===== src/rtl/alu_issue_ctrl.sv =====
// alu_issue_ctrl: single-issue sequencer feeding one ALU op at a time
// from a 4-entry register file, with preload, timeout and sticky error.
module alu_issue_ctrl #(
   parameter int DATA_SIZE     = 8,
   parameter int OP_CODE_SIZE  = 4,
   parameter int REG_ADDR_SIZE = 2
) (
   input  logic                                    CLOCK,
   input  logic                                    RESET,
   input  logic [OP_CODE_SIZE+3*REG_ADDR_SIZE-1:0] INSTR,
   input  logic                                    INSTR_VALID,
   output logic                                    INSTR_READY,
   input  logic                                    LOAD_EN,
   input  logic [REG_ADDR_SIZE-1:0]                LOAD_ADDR,
   input  logic [DATA_SIZE-1:0]                    LOAD_DATA,
   input  logic [REG_ADDR_SIZE-1:0]                RD_ADDR,
   output logic [DATA_SIZE-1:0]                    RD_DATA,
   output logic [DATA_SIZE-1:0]                    ALU_A,
   output logic [DATA_SIZE-1:0]                    ALU_B,
   output logic [OP_CODE_SIZE-1:0]                 ALU_OP,
   output logic                                    ALU_ENABLE,
   input  logic [DATA_SIZE-1:0]                    ALU_RESULT,
   input  logic                                    ALU_VALID,
   output logic                                    BUSY,
   output logic                                    DONE,
   output logic                                    ERROR
);

   localparam int RA   = REG_ADDR_SIZE;
   localparam int OPW  = OP_CODE_SIZE;
   localparam int NREG = 1 << RA;

   typedef enum logic [1:0] {
      S_IDLE,
      S_ISSUE,
      S_WAIT
   } state_t;

   state_t               state_q;
   logic [OPW-1:0]       op_q;
   logic [RA-1:0]        dst_q;
   logic [RA-1:0]        srca_q;
   logic [RA-1:0]        srcb_q;
   logic [DATA_SIZE-1:0] a_hold_q;
   logic [DATA_SIZE-1:0] b_hold_q;
   logic                 en_q;
   logic                 done_q;
   logic                 err_q;
   logic [1:0]           cnt_q;
   logic [DATA_SIZE-1:0] regs_q [NREG];

   logic [OPW-1:0]       in_op;
   logic [RA-1:0]        in_dst;
   logic [RA-1:0]        in_srca;
   logic [RA-1:0]        in_srcb;
   logic                 idle;
   logic                 accept;
   logic                 legal;
   logic                 wb;
   logic [DATA_SIZE-1:0] rd_a;
   logic [DATA_SIZE-1:0] rd_b;

   assign in_op   = INSTR[OPW+3*RA-1 -: OPW];
   assign in_dst  = INSTR[3*RA-1 -: RA];
   assign in_srca = INSTR[2*RA-1 -: RA];
   assign in_srcb = INSTR[RA-1:0];

   assign idle   = (state_q == S_IDLE);
   assign accept = INSTR_VALID & idle;
   assign legal  = ~in_op[OPW-1];
   assign wb     = (state_q == S_WAIT) & ALU_VALID;

   assign rd_a = regs_q[srca_q];
   assign rd_b = regs_q[srcb_q];

   // Operands come straight from the register file while issuing so a
   // preload on the accept edge is seen; afterwards the hold copy drives.
   assign ALU_A       = en_q ? rd_a : a_hold_q;
   assign ALU_B       = en_q ? rd_b : b_hold_q;
   assign ALU_OP      = op_q;
   assign ALU_ENABLE  = en_q;
   assign INSTR_READY = idle;
   assign BUSY        = ~idle;
   assign DONE        = done_q;
   assign ERROR       = err_q;
   assign RD_DATA     = regs_q[RD_ADDR];

   // Issue FSM with registered enable, done pulse, error and timeout.
   always_ff @(posedge CLOCK or negedge RESET) begin
      if (!RESET) begin
         state_q  <= S_IDLE;
         op_q     <= '0;
         dst_q    <= '0;
         srca_q   <= '0;
         srcb_q   <= '0;
         a_hold_q <= '0;
         b_hold_q <= '0;
         en_q     <= 1'b0;
         done_q   <= 1'b0;
         err_q    <= 1'b0;
         cnt_q    <= 2'd0;
      end else begin
         en_q   <= 1'b0;
         done_q <= 1'b0;
         unique case (state_q)
            S_IDLE: begin
               if (accept) begin
                  if (legal) begin
                     op_q    <= in_op;
                     dst_q   <= in_dst;
                     srca_q  <= in_srca;
                     srcb_q  <= in_srcb;
                     en_q    <= 1'b1;
                     state_q <= S_ISSUE;
                  end else begin
                     err_q <= 1'b1;
                  end
               end
            end
            S_ISSUE: begin
               a_hold_q <= rd_a;
               b_hold_q <= rd_b;
               cnt_q    <= 2'd0;
               state_q  <= S_WAIT;
            end
            S_WAIT: begin
               if (ALU_VALID) begin
                  done_q  <= 1'b1;
                  state_q <= S_IDLE;
               end else if (cnt_q == 2'd3) begin
                  err_q   <= 1'b1;
                  state_q <= S_IDLE;
               end else begin
                  cnt_q <= cnt_q + 2'd1;
               end
            end
            default: state_q <= S_IDLE;
         endcase
      end
   end

   // Register file: ALU writeback in WAIT, external preload only in IDLE.
   always_ff @(posedge CLOCK or negedge RESET) begin
      if (!RESET) begin
         for (int i = 0; i < NREG; i++) regs_q[i] <= '0;
      end else if (wb) begin
         regs_q[dst_q] <= ALU_RESULT;
      end else if (LOAD_EN && idle) begin
         regs_q[LOAD_ADDR] <= LOAD_DATA;
      end
   end

endmodule


===== config.mk =====
export PLATFORM = asap7
export DESIGN_NAME = alu_issue_ctrl
export DESIGN_NICKNAME = d
export VERILOG_FILES = /design/src/rtl/alu_issue_ctrl.sv
export SDC_FILE = /design/constraint.sdc
export NUM_CORES = 1
export LEC_CHECK = 0
export BUFFER_PORTS_ARGS = -buffer_cell BUFx2_ASAP7_75t_R
export CAP_MARGIN = 15
export CORE_AREA = 3 3 13.3 13.5
export CORNER = BC
export CTS_CLUSTER_SIZE = 16
export DETAILED_ROUTE_END_ITERATION = 8
export DIE_AREA = 0 0 16.3 16.5
export MAX_ROUTING_LAYER = M5
export PLACE_DENSITY = 0.83
export RECOVER_POWER = 50
export REMOVE_ABC_BUFFERS = 1
export SETUP_SLACK_MARGIN = 2.0
export SYNTH_ARGS = -nofsm -noshare
export SYNTH_HDL_FRONTEND = slang
export SYNTH_SLANG_ARGS = --single-unit

===== constraint.sdc =====
# times in ps, capacitances in fF
create_clock -name CLOCK -period 273 [get_ports CLOCK]
set_input_delay 13.65 -clock CLOCK [delete_from_list [all_inputs] [get_ports CLOCK]]
set_output_delay 13.65 -clock CLOCK [all_outputs]
set_load 0.5 [all_outputs]

==> reports/results.txt, run 1 <==
The run gives 3.84 ps as the worst clock skew. The routed length on M3 came out at 721 µm. The slowest stage of the critical path belongs to the cell DFFASRHQNx1_ASAP7_75t_R. Clock-pin slew was measured on the worst setup and hold paths at 27 ps. The number of nets with antenna violations after detailed routing was 0. The root buffer selected by CTS is BUFx2_ASAP7_75t_R. The logs give 269 µm² for the die area and 444 for the cell count after synthesis. For the finished layout, the period the worst path requires is 242 ps. Internal power comes to 1070 µW. The synthesized design contains 64 register bits. The routed design has 1430 µm of wire.

The headroom to the max-slew limit is 47.5%. The run gives 50 as the pin count of the biggest net entering global routing. By area the synthesized netlist is led by DFFASRHQNx1_ASAP7_75t_R, AO21x1_ASAP7_75t_R, NAND2x1_ASAP7_75t_R, AOI22x1_ASAP7_75t_R, OAI22x1_ASAP7_75t_R.

The via count of the first global-routing pass is 4516, and the areal power density over the cells is 23200 mW/mm². Buffers placed on the I/O ports in this run total 66. The portion of synthesized cell area occupied by the leading cell type works out to 39.1%. The number of search-and-repair iterations in the first detailed-routing pass is 4, and the level count of the clock H-tree is 3.

The number of clock buffers inserted by TritonCTS is 9. The worst setup path is captured at a flip-flop. The path class of the tightest hold or removal check is in -> reg. The run gives 0 as the count of unresolved DRC violations after routing. The net switching component of the power was 698 µW. For the worst voltage drop across the vdd grid, the log shows 7.70 mV. Setup repair after global routing left no endpoint under its margin.

After Yosys synthesis, XOR and XNOR cells account for 0% of the synthesized area. In this run the cell area of the synthesized design comes to 62.0 µm². At the later pin of the worst-skew pair, clock insertion delay measures 48 ps. In the synthesized netlist the dominant register cell turns out to be DFFASRHQNx1_ASAP7_75t_R. Relative to the synthesized area, the layout overhead comes to 22.7%.

Sequential cells burn 39.4% of the power. The tools report the setup fix buffers added after clock tree synthesis as 0. The core footprint is 105 µm², and the max-slew violation count is 0. After Yosys synthesis, full adders, half adders and majority gates account for 0% of the synthesized area.

The logs give 0 for the number of violations of the max-capacitance limit and 0 for the setup violation total in the final timing report. The maximum cell stage delay along the critical path works out to 77 ps. The most numerous cell on the critical path was NAND2x1_ASAP7_75t_R.

Sequential elements use 39.1% of the synthesized area. The run gives 8.35% as the overall track demand over capacity in global routing. Number of vias per cell after detailed routing: 6.92. The run gives 309 ps as the required time of the critical path. The category of the most critical setup path is reg -> reg. Data arrives at the worst endpoint at 277 ps. The synthesized netlist devotes 35.7% of its cell area to compound gates. The average footprint of a synthesized cell is 0.140 µm², and the total via count in the routed design is 4961. Derived from the worst setup path, the maximum achievable clock frequency is 4.14 GHz. The logs give 0 for the global route total overflow and 0 for the hold violation count in the final report.

TritonCTS built the clock tree. For the clock network fraction of design power, the log shows 12.5%. The last weighted congestion value of the routability-driven placer is 0.629, and the final cycle utilization of the critical path is 88.5%.

Measured on the finished design, the core utilization comes to 72.3%. The critical path goes through INVx1 > NAND2x1 > BUFx6f > NAND2x1 > OA21x2. The logs give 68 for the number of top-level design ports and 671 for the total number of nets in the final design. For the pin with the worst max-slew slack, the measured transition is 168 ps. Dividing the detail-routed wire length by the instance count gives 2.00 µm. Ranked by instance count, the synthesized netlist is headed by DFFASRHQNx1_ASAP7_75t_R, AO21x1_ASAP7_75t_R, NAND2x1_ASAP7_75t_R. The synthesized netlist contains 25 unique library cells.

The type of element launching the critical path was a flip-flop. The switching fraction of total power is 39.5%, and the share of synthesized cell area in and, or, nand and nor gates is 15.9%. The number of gates resized after CTS was 0. For the total number of placement rows, the log shows 38.

The first global-routing pass estimated 2260 µm of wire. Detailed routing placed a total of 158 µm of wire on M4. Top fanout value on the critical path: 24. In the final layout, the share of cells above drive strength 1 is 38.5%. Of all flip-flops after synthesis, the portion carrying an async set or reset was 100%. The run finished with clean final reports.

The number of placed instances, taps included, is 617. The largest family of logic cells by synthesized area is compound AO/OA/AOI/OAI gates. The vertical extent of the die is 16.5 µm. The placed wire-length estimate is 1060 µm.

Once the floorplan was initialized, standard cells occupied 58.9% of the core. For this block, wires on M2 add up to 489 µm. The die extent in x is 16.3 µm. The repair_antennas step left the layout with diodes totalling 0. Number of cells in the finished layout apart from fillers: 717. In the final timing run, aggregate negative setup slack is 0 ps.

In the post-synthesis netlist, the cell with the most instances is DFFASRHQNx1_ASAP7_75t_R. The number of clock sinks seen by CTS is 64, and the violation count after the first detailed-routing iteration is 133. For the number of buffers between clock root and the deepest sink, the log shows 2. For the number of warnings printed during yosys synthesis, the log shows 1. The largest total area in the synthesized netlist belongs to DFFASRHQNx1_ASAP7_75t_R. The run gives 0.0371 µW as the total leakage power. Combinational group share of total power: 48.1%.
==> kinds of logic (layout without fill, tap and decap cells) <==
family          after synthesis  in the layout
buf+inv                      77            211
compound gates              193            193
flops                        64             64
simple gates                108            108
other cells                   2             65
==> sequential cells by signal, summed over array words and instances (netlist names) <==
| register | cells |
|---|---|
| a_hold_q | 8 |
| state_q | 2 |
| regs_q | 32 |
| DONE | 1 |
| ALU_ENABLE | 1 |
| ALU_OP | 3 |
| cnt_q | 2 |
| b_hold_q | 8 |
| dst_q | 2 |
| srcb_q | 2 |
| srca_q | 2 |
| ERROR | 1 |
==> final timing paths <==
kind | start | slack [ps] | cells after the start | endpoint
max | state_q[0]$_DFFE_PN0P_ | 31 | 5 | b_hold_q[6]$_DFFE_PN0P_
min | INSTR[9] | 4 | 5 | state_q[0]$_DFFE_PN0P_
min in group asynchronous | RESET | 12 | 5 | b_hold_q[4]$_DFFE_PN0P_
max reg2reg | state_q[0]$_DFFE_PN0P_ | 31 | 5 | b_hold_q[6]$_DFFE_PN0P_
min reg2reg | regs_q[0]$_DFFE_PN0P_ | 39 | 1 | regs_q[0]$_DFFE_PN0P_
max in group asynchronous | RESET | 196 | 5 | regs_q[25]$_DFFE_PN0P_
==> metrics by stage <==
step / area [µm²] / worst slack, ps / total power (µW) / hold WS (ps)
after global placement: 68.7 / 58.3 / 1480 / 19.3
after detailed placement: 68.7 / 54.8 / 1500 / 19.4
after floorplan: 60.6 / 2.11 / 1300 / -3.25
after CTS: 76.1 / 34.7 / 1770 / 1.58
after global routing: 76.1 / 23.7 / 1830 / 0.642
final: 76.1 / 31.5 / 1770 / 3.71
==> power by group through the flow <==
stage | clock (µW) | sequential [µW] | combinational (µW)
after floorplan | 0 | 722 | 580
after global placement | 0 | 698 | 779
after detailed placement | 0 | 704 | 795
after CTS | 223 | 693 | 851
after global routing | 236 | 705 | 894
final | 222 | 696 | 851
==> worst max-delay path, delay by kind of cell, from the launching register on <==
kind / cells / cell delay (ps)
flip-flops: 1 / 77
buffers and inverters: 2 / 70
AND/OR/NAND/NOR: 2 / 54
AO/OA/AOI/OAI: 1 / 17
==> area by class of cell <==
type / instances / area (µm²)
clock buffers: 10 / 0.831
flip-flops and latches: 64 / 24.3
tie cells: 65 / 2.84
well taps: 76 / 2.22
multi-input cells: 301 / 31.9
repair buffers: 161 / 12.0
clock inverters: 6 / 0.525
fillers: 513 / 29.2
inverters: 34 / 1.50
==> cell usage in the layout (no fill, tap or decap), types with 7 or more instances in the layout <==
cell,Yosys,layout
BUFx3_ASAP7_75t_R,6,7
INVx1_ASAP7_75t_R,32,33
AOI22x1_ASAP7_75t_R,32,32
NAND2x1_ASAP7_75t_R,59,60
NOR2x1_ASAP7_75t_R,36,36
OAI22x1_ASAP7_75t_R,32,32
OA21x2_ASAP7_75t_R,34,34
AO21x1_ASAP7_75t_R,60,60
DFFASRHQNx1_ASAP7_75t_R,64,64
OA211x2_ASAP7_75t_R,32,32
BUFx2_ASAP7_75t_R,24,161
TIEHIx1_ASAP7_75t_R,1,64
==> routing by layer <==
metal	vias up	GRT usage [%]	part of all wire [%]
M1	1883	-	-
M5	0	1.96	4.3
M7	-	-	0
M3	329	13.5	50
M6	0	-	0
M2	2698	13.0	34
M4	51	2.72	11
==> repair_timing <==
item | CTS | global route
endpoints found under the hold margin | 60 | 5
setup endpoints to repair | 0 | 0
hold buffers | 83 | 1
Note: power is estimated with default switching activity, not from simulation.
==> run 2: changes to the inputs <==
Settings changed: CORE_AREA 3 3 13.3 13.5 to 3 3 11.7 15.4, DIE_AREA 0 0 16.3 16.5 to 0 0 14.7 18.4.
==> run 2 against run 1 <==
Against the previous run:
- clock power up 18%
- design area decreased by 0.23%
- routed wire length shrank 2.2%
- power grew 1.2%
- non-clock buffer count fell by 12
- sequential share of layout area rose by 0.073 points
- core utilization about the same
- register-to-register slack is essentially flat
- sequential cell count unchanged
==> reports/results.txt, run 2 (synthesis gave the netlist of run 1 again) <==
The flow ran to the end, and the final reports show no timing, DRC or antenna violations. Number of top-level design ports: 68 (unchanged). By startpoint and endpoint, the worst setup path is classified as reg -> reg. For the routed length on M3, the log shows 751 µm (+4.2%). The min-delay analysis places its worst path in the category in -> reg. The cell area after layout is 75.9 µm² (-0.23%).

The most flop-heavy register is regs_q. The global-route wire length before repair is 2230 µm (-1.5%). The setup violation total in the final timing report came out at 0 (unchanged).

The logs give 32.0 µm² (+0.18%) for the total area of multi-input combinational cells and 59.1% (+0.16 points) for the starting density of the core. The tools report the core utilization of the finished layout as 72.3% (about the same). The vertical extent of the die was 18.4 µm (+12%); the cell count after placement was 627 (+1.6%). Number of clock sinks seen by CTS: 64 (unchanged). The proportion of layout cells with a drive suffix above 1 was 37.6% (-0.95 points); the total via count in the routed design was 4805 (-3.1%). The number of search-and-repair iterations in the first detailed-routing pass was 4 (unchanged). TritonCTS built the clock tree. The clock period minus final worst setup slack came out at 240 ps (-1.46 ps).

The global route total overflow is 0 (unchanged). The total leakage power is 0.0367 µW (-0.92%), and the worst clock skew is 3.17 ps (-0.669 ps). The total number of placement rows is 45 (+18%). The data arrival at the endpoint of the critical path came out at 273 ps (-4 ps).

The setup fix buffers added after clock tree synthesis was 0 (unchanged). The number of fill cells in the layout came out at 538 (+4.9%). The number of port buffers was 66 (unchanged); the instance area after placement was 68.7 µm² (unchanged). The die extent in x was 14.7 µm (-9.8%).

Routed wirelength normalized by instance count: 1.95 µm (-2.4%). The die area is 270 µm² (+0.57%), and the number of clock buffers inserted by TritonCTS is 9 (unchanged). In this run the clock root is driven by a BUFx4_ASAP7_75t_R.

The number of cells in the finished layout apart from fillers is 718 (+0.14%). Final total negative setup slack: 0 ps (unchanged). The last weighted congestion value of the routability-driven placer was 0.603 (-4.2%). For the number of buffers between clock root and the deepest sink, the log shows 2 (unchanged). The count of unresolved DRC violations after routing was 0 (unchanged); the pin count of the biggest net entering global routing was 65 (+30%). Overall routed net length: 1400 µm (-2.2%). Via count of the first global-routing pass: 4534 (+0.40%).

Setup repair after global routing left no endpoint under its margin. The clock insertion delay at the later pin of the skew report is 47 ps (-2 ps), and the flip-flop count of the largest register, all copies and words added is 32 (unchanged). The number of vias per cell after detailed routing was 6.69 (-3.3%); the placed wire-length estimate was 1060 µm (about the same). The level count of the clock H-tree was 3 (unchanged).

For the max-slew violation count, the log shows 0 (unchanged). The number of violations of the max-capacitance limit is 0 (unchanged), and the pin slew with the least headroom to its limit is 219 ps (+50.8 ps). Leaving out fill and tap cells, the most frequent cell in the layout is BUFx2_ASAP7_75t_R. The headroom to the max-slew limit is 31.6% (-16 points). The logs give 8.14% (-0.22 points) for the overall track demand over capacity in global routing and 105 µm² (-0.28%) for the core footprint. Final cycle utilization of the critical path: 87.9% (-0.53 points). The worst setup path is launched from a flip-flop. Clock-pin transition on the worst setup and hold timing paths: 17 ps (-10 ps). In the layout the commonest cells are BUFx2_ASAP7_75t_R, DFFASRHQNx1_ASAP7_75t_R, TIEHIx1_ASAP7_75t_R. The top fanout value on the critical path works out to 10 (-58%). The tools report the worst voltage drop across the vdd grid as 5.02 mV (-35%). The areal power density over the cells is 23600 mW/mm² (+1.4%), and the M2 wire length is 445 µm (-9.0%). The run gives 139 µm (-12%) as the routed length on M4. The area growth from synthesis to layout is 22.4%. STA classifies the critical path endpoint as a flip-flop. The tools report the number of nets with antenna violations after detailed routing as 0 (unchanged).

The violation count after the first detailed-routing iteration was 157 (+18%). The largest registers in the layout are regs_q: 32 flops, a_hold_q: 8 flops, b_hold_q: 8 flops. Total number of nets in the final design: 659 (-1.8%). The hold violation count in the final report was 0 (unchanged); the maximum clock frequency was 4.17 GHz (+0.61%). The run gives 306 ps (-3 ps) as the required time of the critical path. The tools report the diode insertion count for antenna repair as 0 (unchanged).

The sequential cell area is 24.3 µm² (unchanged).
[run 2: worst paths after layout]
kind,from,endpoint,slack [ps],cells after the start
setup / recovery,state_q[1]$_DFFE_PN0P_,regs_q[13]$_DFFE_PN0P_,33,6
hold / removal,INSTR[0],srcb_q[0]$_DFFE_PN0P_,2,4
setup reg to reg,state_q[1]$_DFFE_PN0P_,regs_q[13]$_DFFE_PN0P_,33,6
hold reg to reg,regs_q[2]$_DFFE_PN0P_,regs_q[2]$_DFFE_PN0P_,39,1
max in group asynchronous,RESET,regs_q[4]$_DFFE_PN0P_,221,1
min in group asynchronous,RESET,srcb_q[0]$_DFFE_PN0P_,6,1
[run 2: final cells by class]
type	count	share of cell area (%)
multi-input combinational	301	42.1
sequential	64	32.0
timing repair buffer	149	14.5
tie	65	3.74
tap	90	3.46
clock buffer	13	2.00
inverter	34	2.00
clock inverter	2	0.211
[run 2: through the flow]
| step | power, µW | hold slack, ps | worst slack, ps |
|---|---|---|---|
| after floorplan | 1300 | -3.25 | 2.11 |
| after global placement | 1480 | 27.7 | 53.5 |
| after detailed placement | 1490 | 28.5 | 52.1 |
| after CTS | 1790 | 1.49 | 36.7 |
| after global routing | 1860 | 0.994 | 29.0 |
| final | 1790 | 1.87 | 33.0 |
[run 2: report_power, final]
part,switching (µW),internal (µW),leakage (µW)
clock network,127,136,0.00130
logic,378,457,0.0280
registers,163,529,0.00743
total,668,1120,0.0367
[run 2: repair_timing]
item / 4_1_cts / 5_1_grt
gates resized for setup: 0 / 0
endpoints found under the hold margin: 45 / 0
hold buffers: 76 / 0
[run 2: metal layers]
metal	part of all wire, %	track usage (%)
M7	0	-
M6	0	-
M5	4.4	2.15
M4	9.9	2.81
M3	54	13.7
M2	32	11.5
[run 2: worst max-delay path, cell delays in order (launching register included)]
cell                     delay [ps]
DFFASRHQNx1_ASAP7_75t_R          58
BUFx3_ASAP7_75t_R                28
NOR2x1_ASAP7_75t_R               12
AND4x1_ASAP7_75t_R               41
OA211x2_ASAP7_75t_R              52
OAI22x1_ASAP7_75t_R              14
BUFx2_ASAP7_75t_R                17
==> run 3: changes to the inputs <==
Settings changed: BUFFER_PORTS_ARGS -buffer_cell BUFx2_ASAP7_75t_R to -buffer_cell BUFx4_ASAP7_75t_R.
==> run 3 against run 2 <==
Against the previous run:
- clock skew shrank 0.055 ps
- non-clock buffer count shrank 17
- critical path type is now reg -> out
- largest cell class unchanged
- global-route usage is essentially flat
- via count shrank 0.69%
- routed wire length grew 0.64%
- sequential cell count is the same
- maximum frequency is essentially flat
- first-iteration DRC count grew 17%
- die area is the same
- clock power grew 11%
==> reports/results.txt, run 3 (synthesis gave the netlist of run 1 again) <==
The routed length on M3 was 751 µm (unchanged). The proportion of layout cells with a drive suffix above 1 was 35.7% (-1.9 points). The count of unresolved DRC violations after routing was 0 (unchanged); the required time of the critical path was 259 ps (-46 ps). The number of buffer and inverter stages on the critical path is 2 (unchanged). The number of cells on the worst reg-to-reg path works out to 4 (-2).

Hold violation count in the final report: 0 (unchanged). The cell at the slowest stage of the critical path is DFFASRHQNx1_ASAP7_75t_R. Number of clock sinks seen by CTS: 64 (unchanged).

For the clock insertion delay at the later pin of the skew report, the log shows 47 ps (about the same). The worst-case setup margin in the final layout was 32.9 ps (-0.0673 ps). The startpoint identified for the worst hold timing path is LOAD_DATA[4]. The tools report the final total negative setup slack as 0 ps (unchanged). The most flop-heavy register was regs_q. The tools report the number of nets with antenna violations after detailed routing as 0 (unchanged).

The areal power density over the cells was 24200 mW/mm² (+2.5%); the number of cells on the worst hold path was 4 (unchanged). The area added between synthesis and finish was 23.7%. Setup repair after global routing left no endpoint under its margin.

Overall track demand over capacity in global routing: 8.17% (+0.037 points). The tools report the M2 wire length as 441 µm (-0.90%). For the level count of the clock H-tree, the log shows 3 (unchanged). Leaving out fill and tap cells, the most frequent cells in the layout are BUFx4_ASAP7_75t_R, DFFASRHQNx1_ASAP7_75t_R, TIEHIx1_ASAP7_75t_R. The total leakage power is 0.0385 µW (+4.8%), and the number of port buffers is 66 (unchanged). Type of element capturing the critical path: an output port. The worst setup path is of the reg -> out kind.

The clock-pin transition on the worst setup and hold timing paths was 16 ps (about the same); the vertical extent of the die was 18.4 µm (unchanged). The number of vias per cell after detailed routing was 6.81 (+1.7%); the worst clock skew was 3.11 ps (-0.0555 ps). The final worst hold slack is 1.74 ps (-0.127 ps).

The placed wire-length estimate is 1080 µm (+2.1%), and the overall routed net length is 1410 µm (+0.64%). The setup violation total in the final timing report is 0 (unchanged). The min-delay analysis places its worst path in the category in -> reg. Clock tree synthesis selected as its root buffer the cell BUFx4_ASAP7_75t_R.

The number of search-and-repair iterations in the first detailed-routing pass is 4 (unchanged), and the cell area after layout is 76.8 µm² (+1.1%). The critical path goes through BUFx3 > NAND2x1 > OA211x2 > AO21x1 > OA21x2 > BUFx4. The maximum clock frequency is 4.16 GHz (about the same).

The last weighted congestion value of the routability-driven placer is 0.608 (+0.83%). The top fanout value on the critical path is 33 (+23), and the instance area after placement is 70.8 µm² (+3.0%). The total number of placement rows is 45 (unchanged). The pin slew with the least headroom to its limit is 186 ps (-32.3 ps), and the pin count of the biggest net entering global routing is 55 (-15%).

The worst hold path terminates at regs_q[12]$_DFFE_PN0P_. The post-placement worst setup slack was 42.2 ps (-9.93 ps); the data arrival at the endpoint of the critical path was 226 ps (-46 ps). The diode insertion count for antenna repair is 0 (unchanged).

The setup fix buffers added after clock tree synthesis came out at 0 (unchanged). The number of buffers between clock root and the deepest sink came out at 2 (unchanged). The destination of the worst register-to-register timing path was regs_q[15]$_DFFE_PN0P_. The number of clock buffers inserted by TritonCTS was 9 (unchanged); the total via count in the routed design was 4772 (-0.69%). The via count of the first global-routing pass was 4530 (-0.088%); the die extent in x was 14.7 µm (unchanged). The run gives 105 µm² (unchanged) as the core footprint.

The tools report the number of top-level design ports as 68 (unchanged). The count of cells resized by post-cts repair was 0 (unchanged); the global-route wire length before repair was 2250 µm (+0.85%). The total number of nets in the final design was 642 (-2.6%); the final cycle utilization of the critical path was 88.0% (about the same). The worst voltage drop across the vdd grid is 5.96 mV (+19%), and the routed wirelength normalized by instance count is 2.01 µm (+3.1%).

The run finished with clean final reports. The headroom to the max-slew limit came out at 41.7% (+10 points). TritonCTS built the clock tree. The flip-flop count of the largest register, all copies and words added works out to 32 (unchanged). Type of element launching the critical path: a flip-flop. The tools report the starting density of the core as 59.1% (unchanged). The violation count after the first detailed-routing iteration is 183 (+17%). The tools report the global route total overflow as 0 (unchanged). The number of violations of the max-capacitance limit was 0 (unchanged). Most common cell after layout, fill and taps aside: BUFx4_ASAP7_75t_R. The maximum cell stage delay along the critical path works out to 40 ps (-18 ps). Gate family responsible for the most delay along the worst path: compound AO/OA/AOI/OAI gates. The internal reg-to-reg setup slack is 38 ps (+5 ps), and the max-slew violation count is 0 (unchanged). The clock period minus final worst setup slack came out at 240 ps (+0.0673 ps).

The tools report the routed length on M4 as 151 µm (+8.6%). The worst register-to-register path begins at state_q[1]$_DFFE_PN0P_. The largest registers in the layout are regs_q: 32 flops, a_hold_q: 8 flops, b_hold_q: 8 flops. Die area: 270 µm² (unchanged).
-- run 3: changes by cell type in the layout (fill, tap and decap cells not counted) --
cell,previous run,this run
BUFx6f_ASAP7_75t_R,1,0
BUFx8_ASAP7_75t_R,3,2
BUFx2_ASAP7_75t_R,144,60
BUFx4_ASAP7_75t_R,9,74
BUFx12_ASAP7_75t_R,0,2
BUFx3_ASAP7_75t_R,5,8
INVx3_ASAP7_75t_R,1,0
INVx2_ASAP7_75t_R,2,1
INVx1_ASAP7_75t_R,32,33
-- run 3: area by class of cell --
cell class	instances	area, µm²
multi-input combinational	301	32.0
fill	531	28.2
sequential	64	24.3
timing repair buffer	132	11.6
tie	65	2.84
tap	90	2.62
clock buffer	14	1.81
inverter	34	1.50
clock inverter	1	0.0875
-- run 3: how the worst max path moves through the flow --
stage | start | end | slack [ps] | depth (start not counted)
2_1_floorplan | state_q[1]$_DFFE_PN0P_ | regs_q[15]$_DFFE_PN0P_ | 2 | 4
3_3_place_gp | state_q[1]$_DFFE_PN0P_ | regs_q[21]$_DFFE_PN0P_ | 49 | 4
3_5_place_dp | state_q[1]$_DFFE_PN0P_ | regs_q[14]$_DFFE_PN0P_ | 42 | 4
4_1_cts | srca_q[0]$_DFFE_PN0P_ | ALU_A[5] | 36 | 6
5_1_grt | srcb_q[0]$_DFFE_PN0P_ | ALU_B[1] | 26 | 6
6_report | srcb_q[0]$_DFFE_PN0P_ | ALU_B[4] | 33 | 6
-- run 3: layer usage --
| metal | GRT usage (%) | share of wire [%] | vias up |
|---|---|---|---|
| M7 | - | 0 | - |
| M6 | - | 0 | 0 |
| M5 | 2.23 | 4.5 | 0 |
| M4 | 2.97 | 11 | 54 |
| M3 | 13.6 | 53 | 312 |
| M2 | 11.6 | 31 | 2582 |
| M1 | - | - | 1824 |
-- run 3: worst register-to-register path, delay by kind of cell (launching register included) --
family           cells  stage delay [ps]
AO/OA/AOI/OAI        2               71
flip-flops           1               84
AND/OR/NAND/NOR      2               65
-- run 3: metrics by stage --
step,util [%],instances,power [µW]
finish,73.1,701,1850
global route,73.1,701,1920
CTS,73.2,701,1860
detailed placement,67.4,629,1550
global placement,67.4,629,1530
floorplan,-,464,1300
-- run 3: what timing repair did --
item	in CTS	in global routing
hold buffers	57	0
endpoints found under the hold margin	109	0
setup endpoints to repair	0	0
-- run 3: power breakdown --
part           internal [µW]  switching, µW
clock                    167            126
sequential               529            169
combinational            494            370
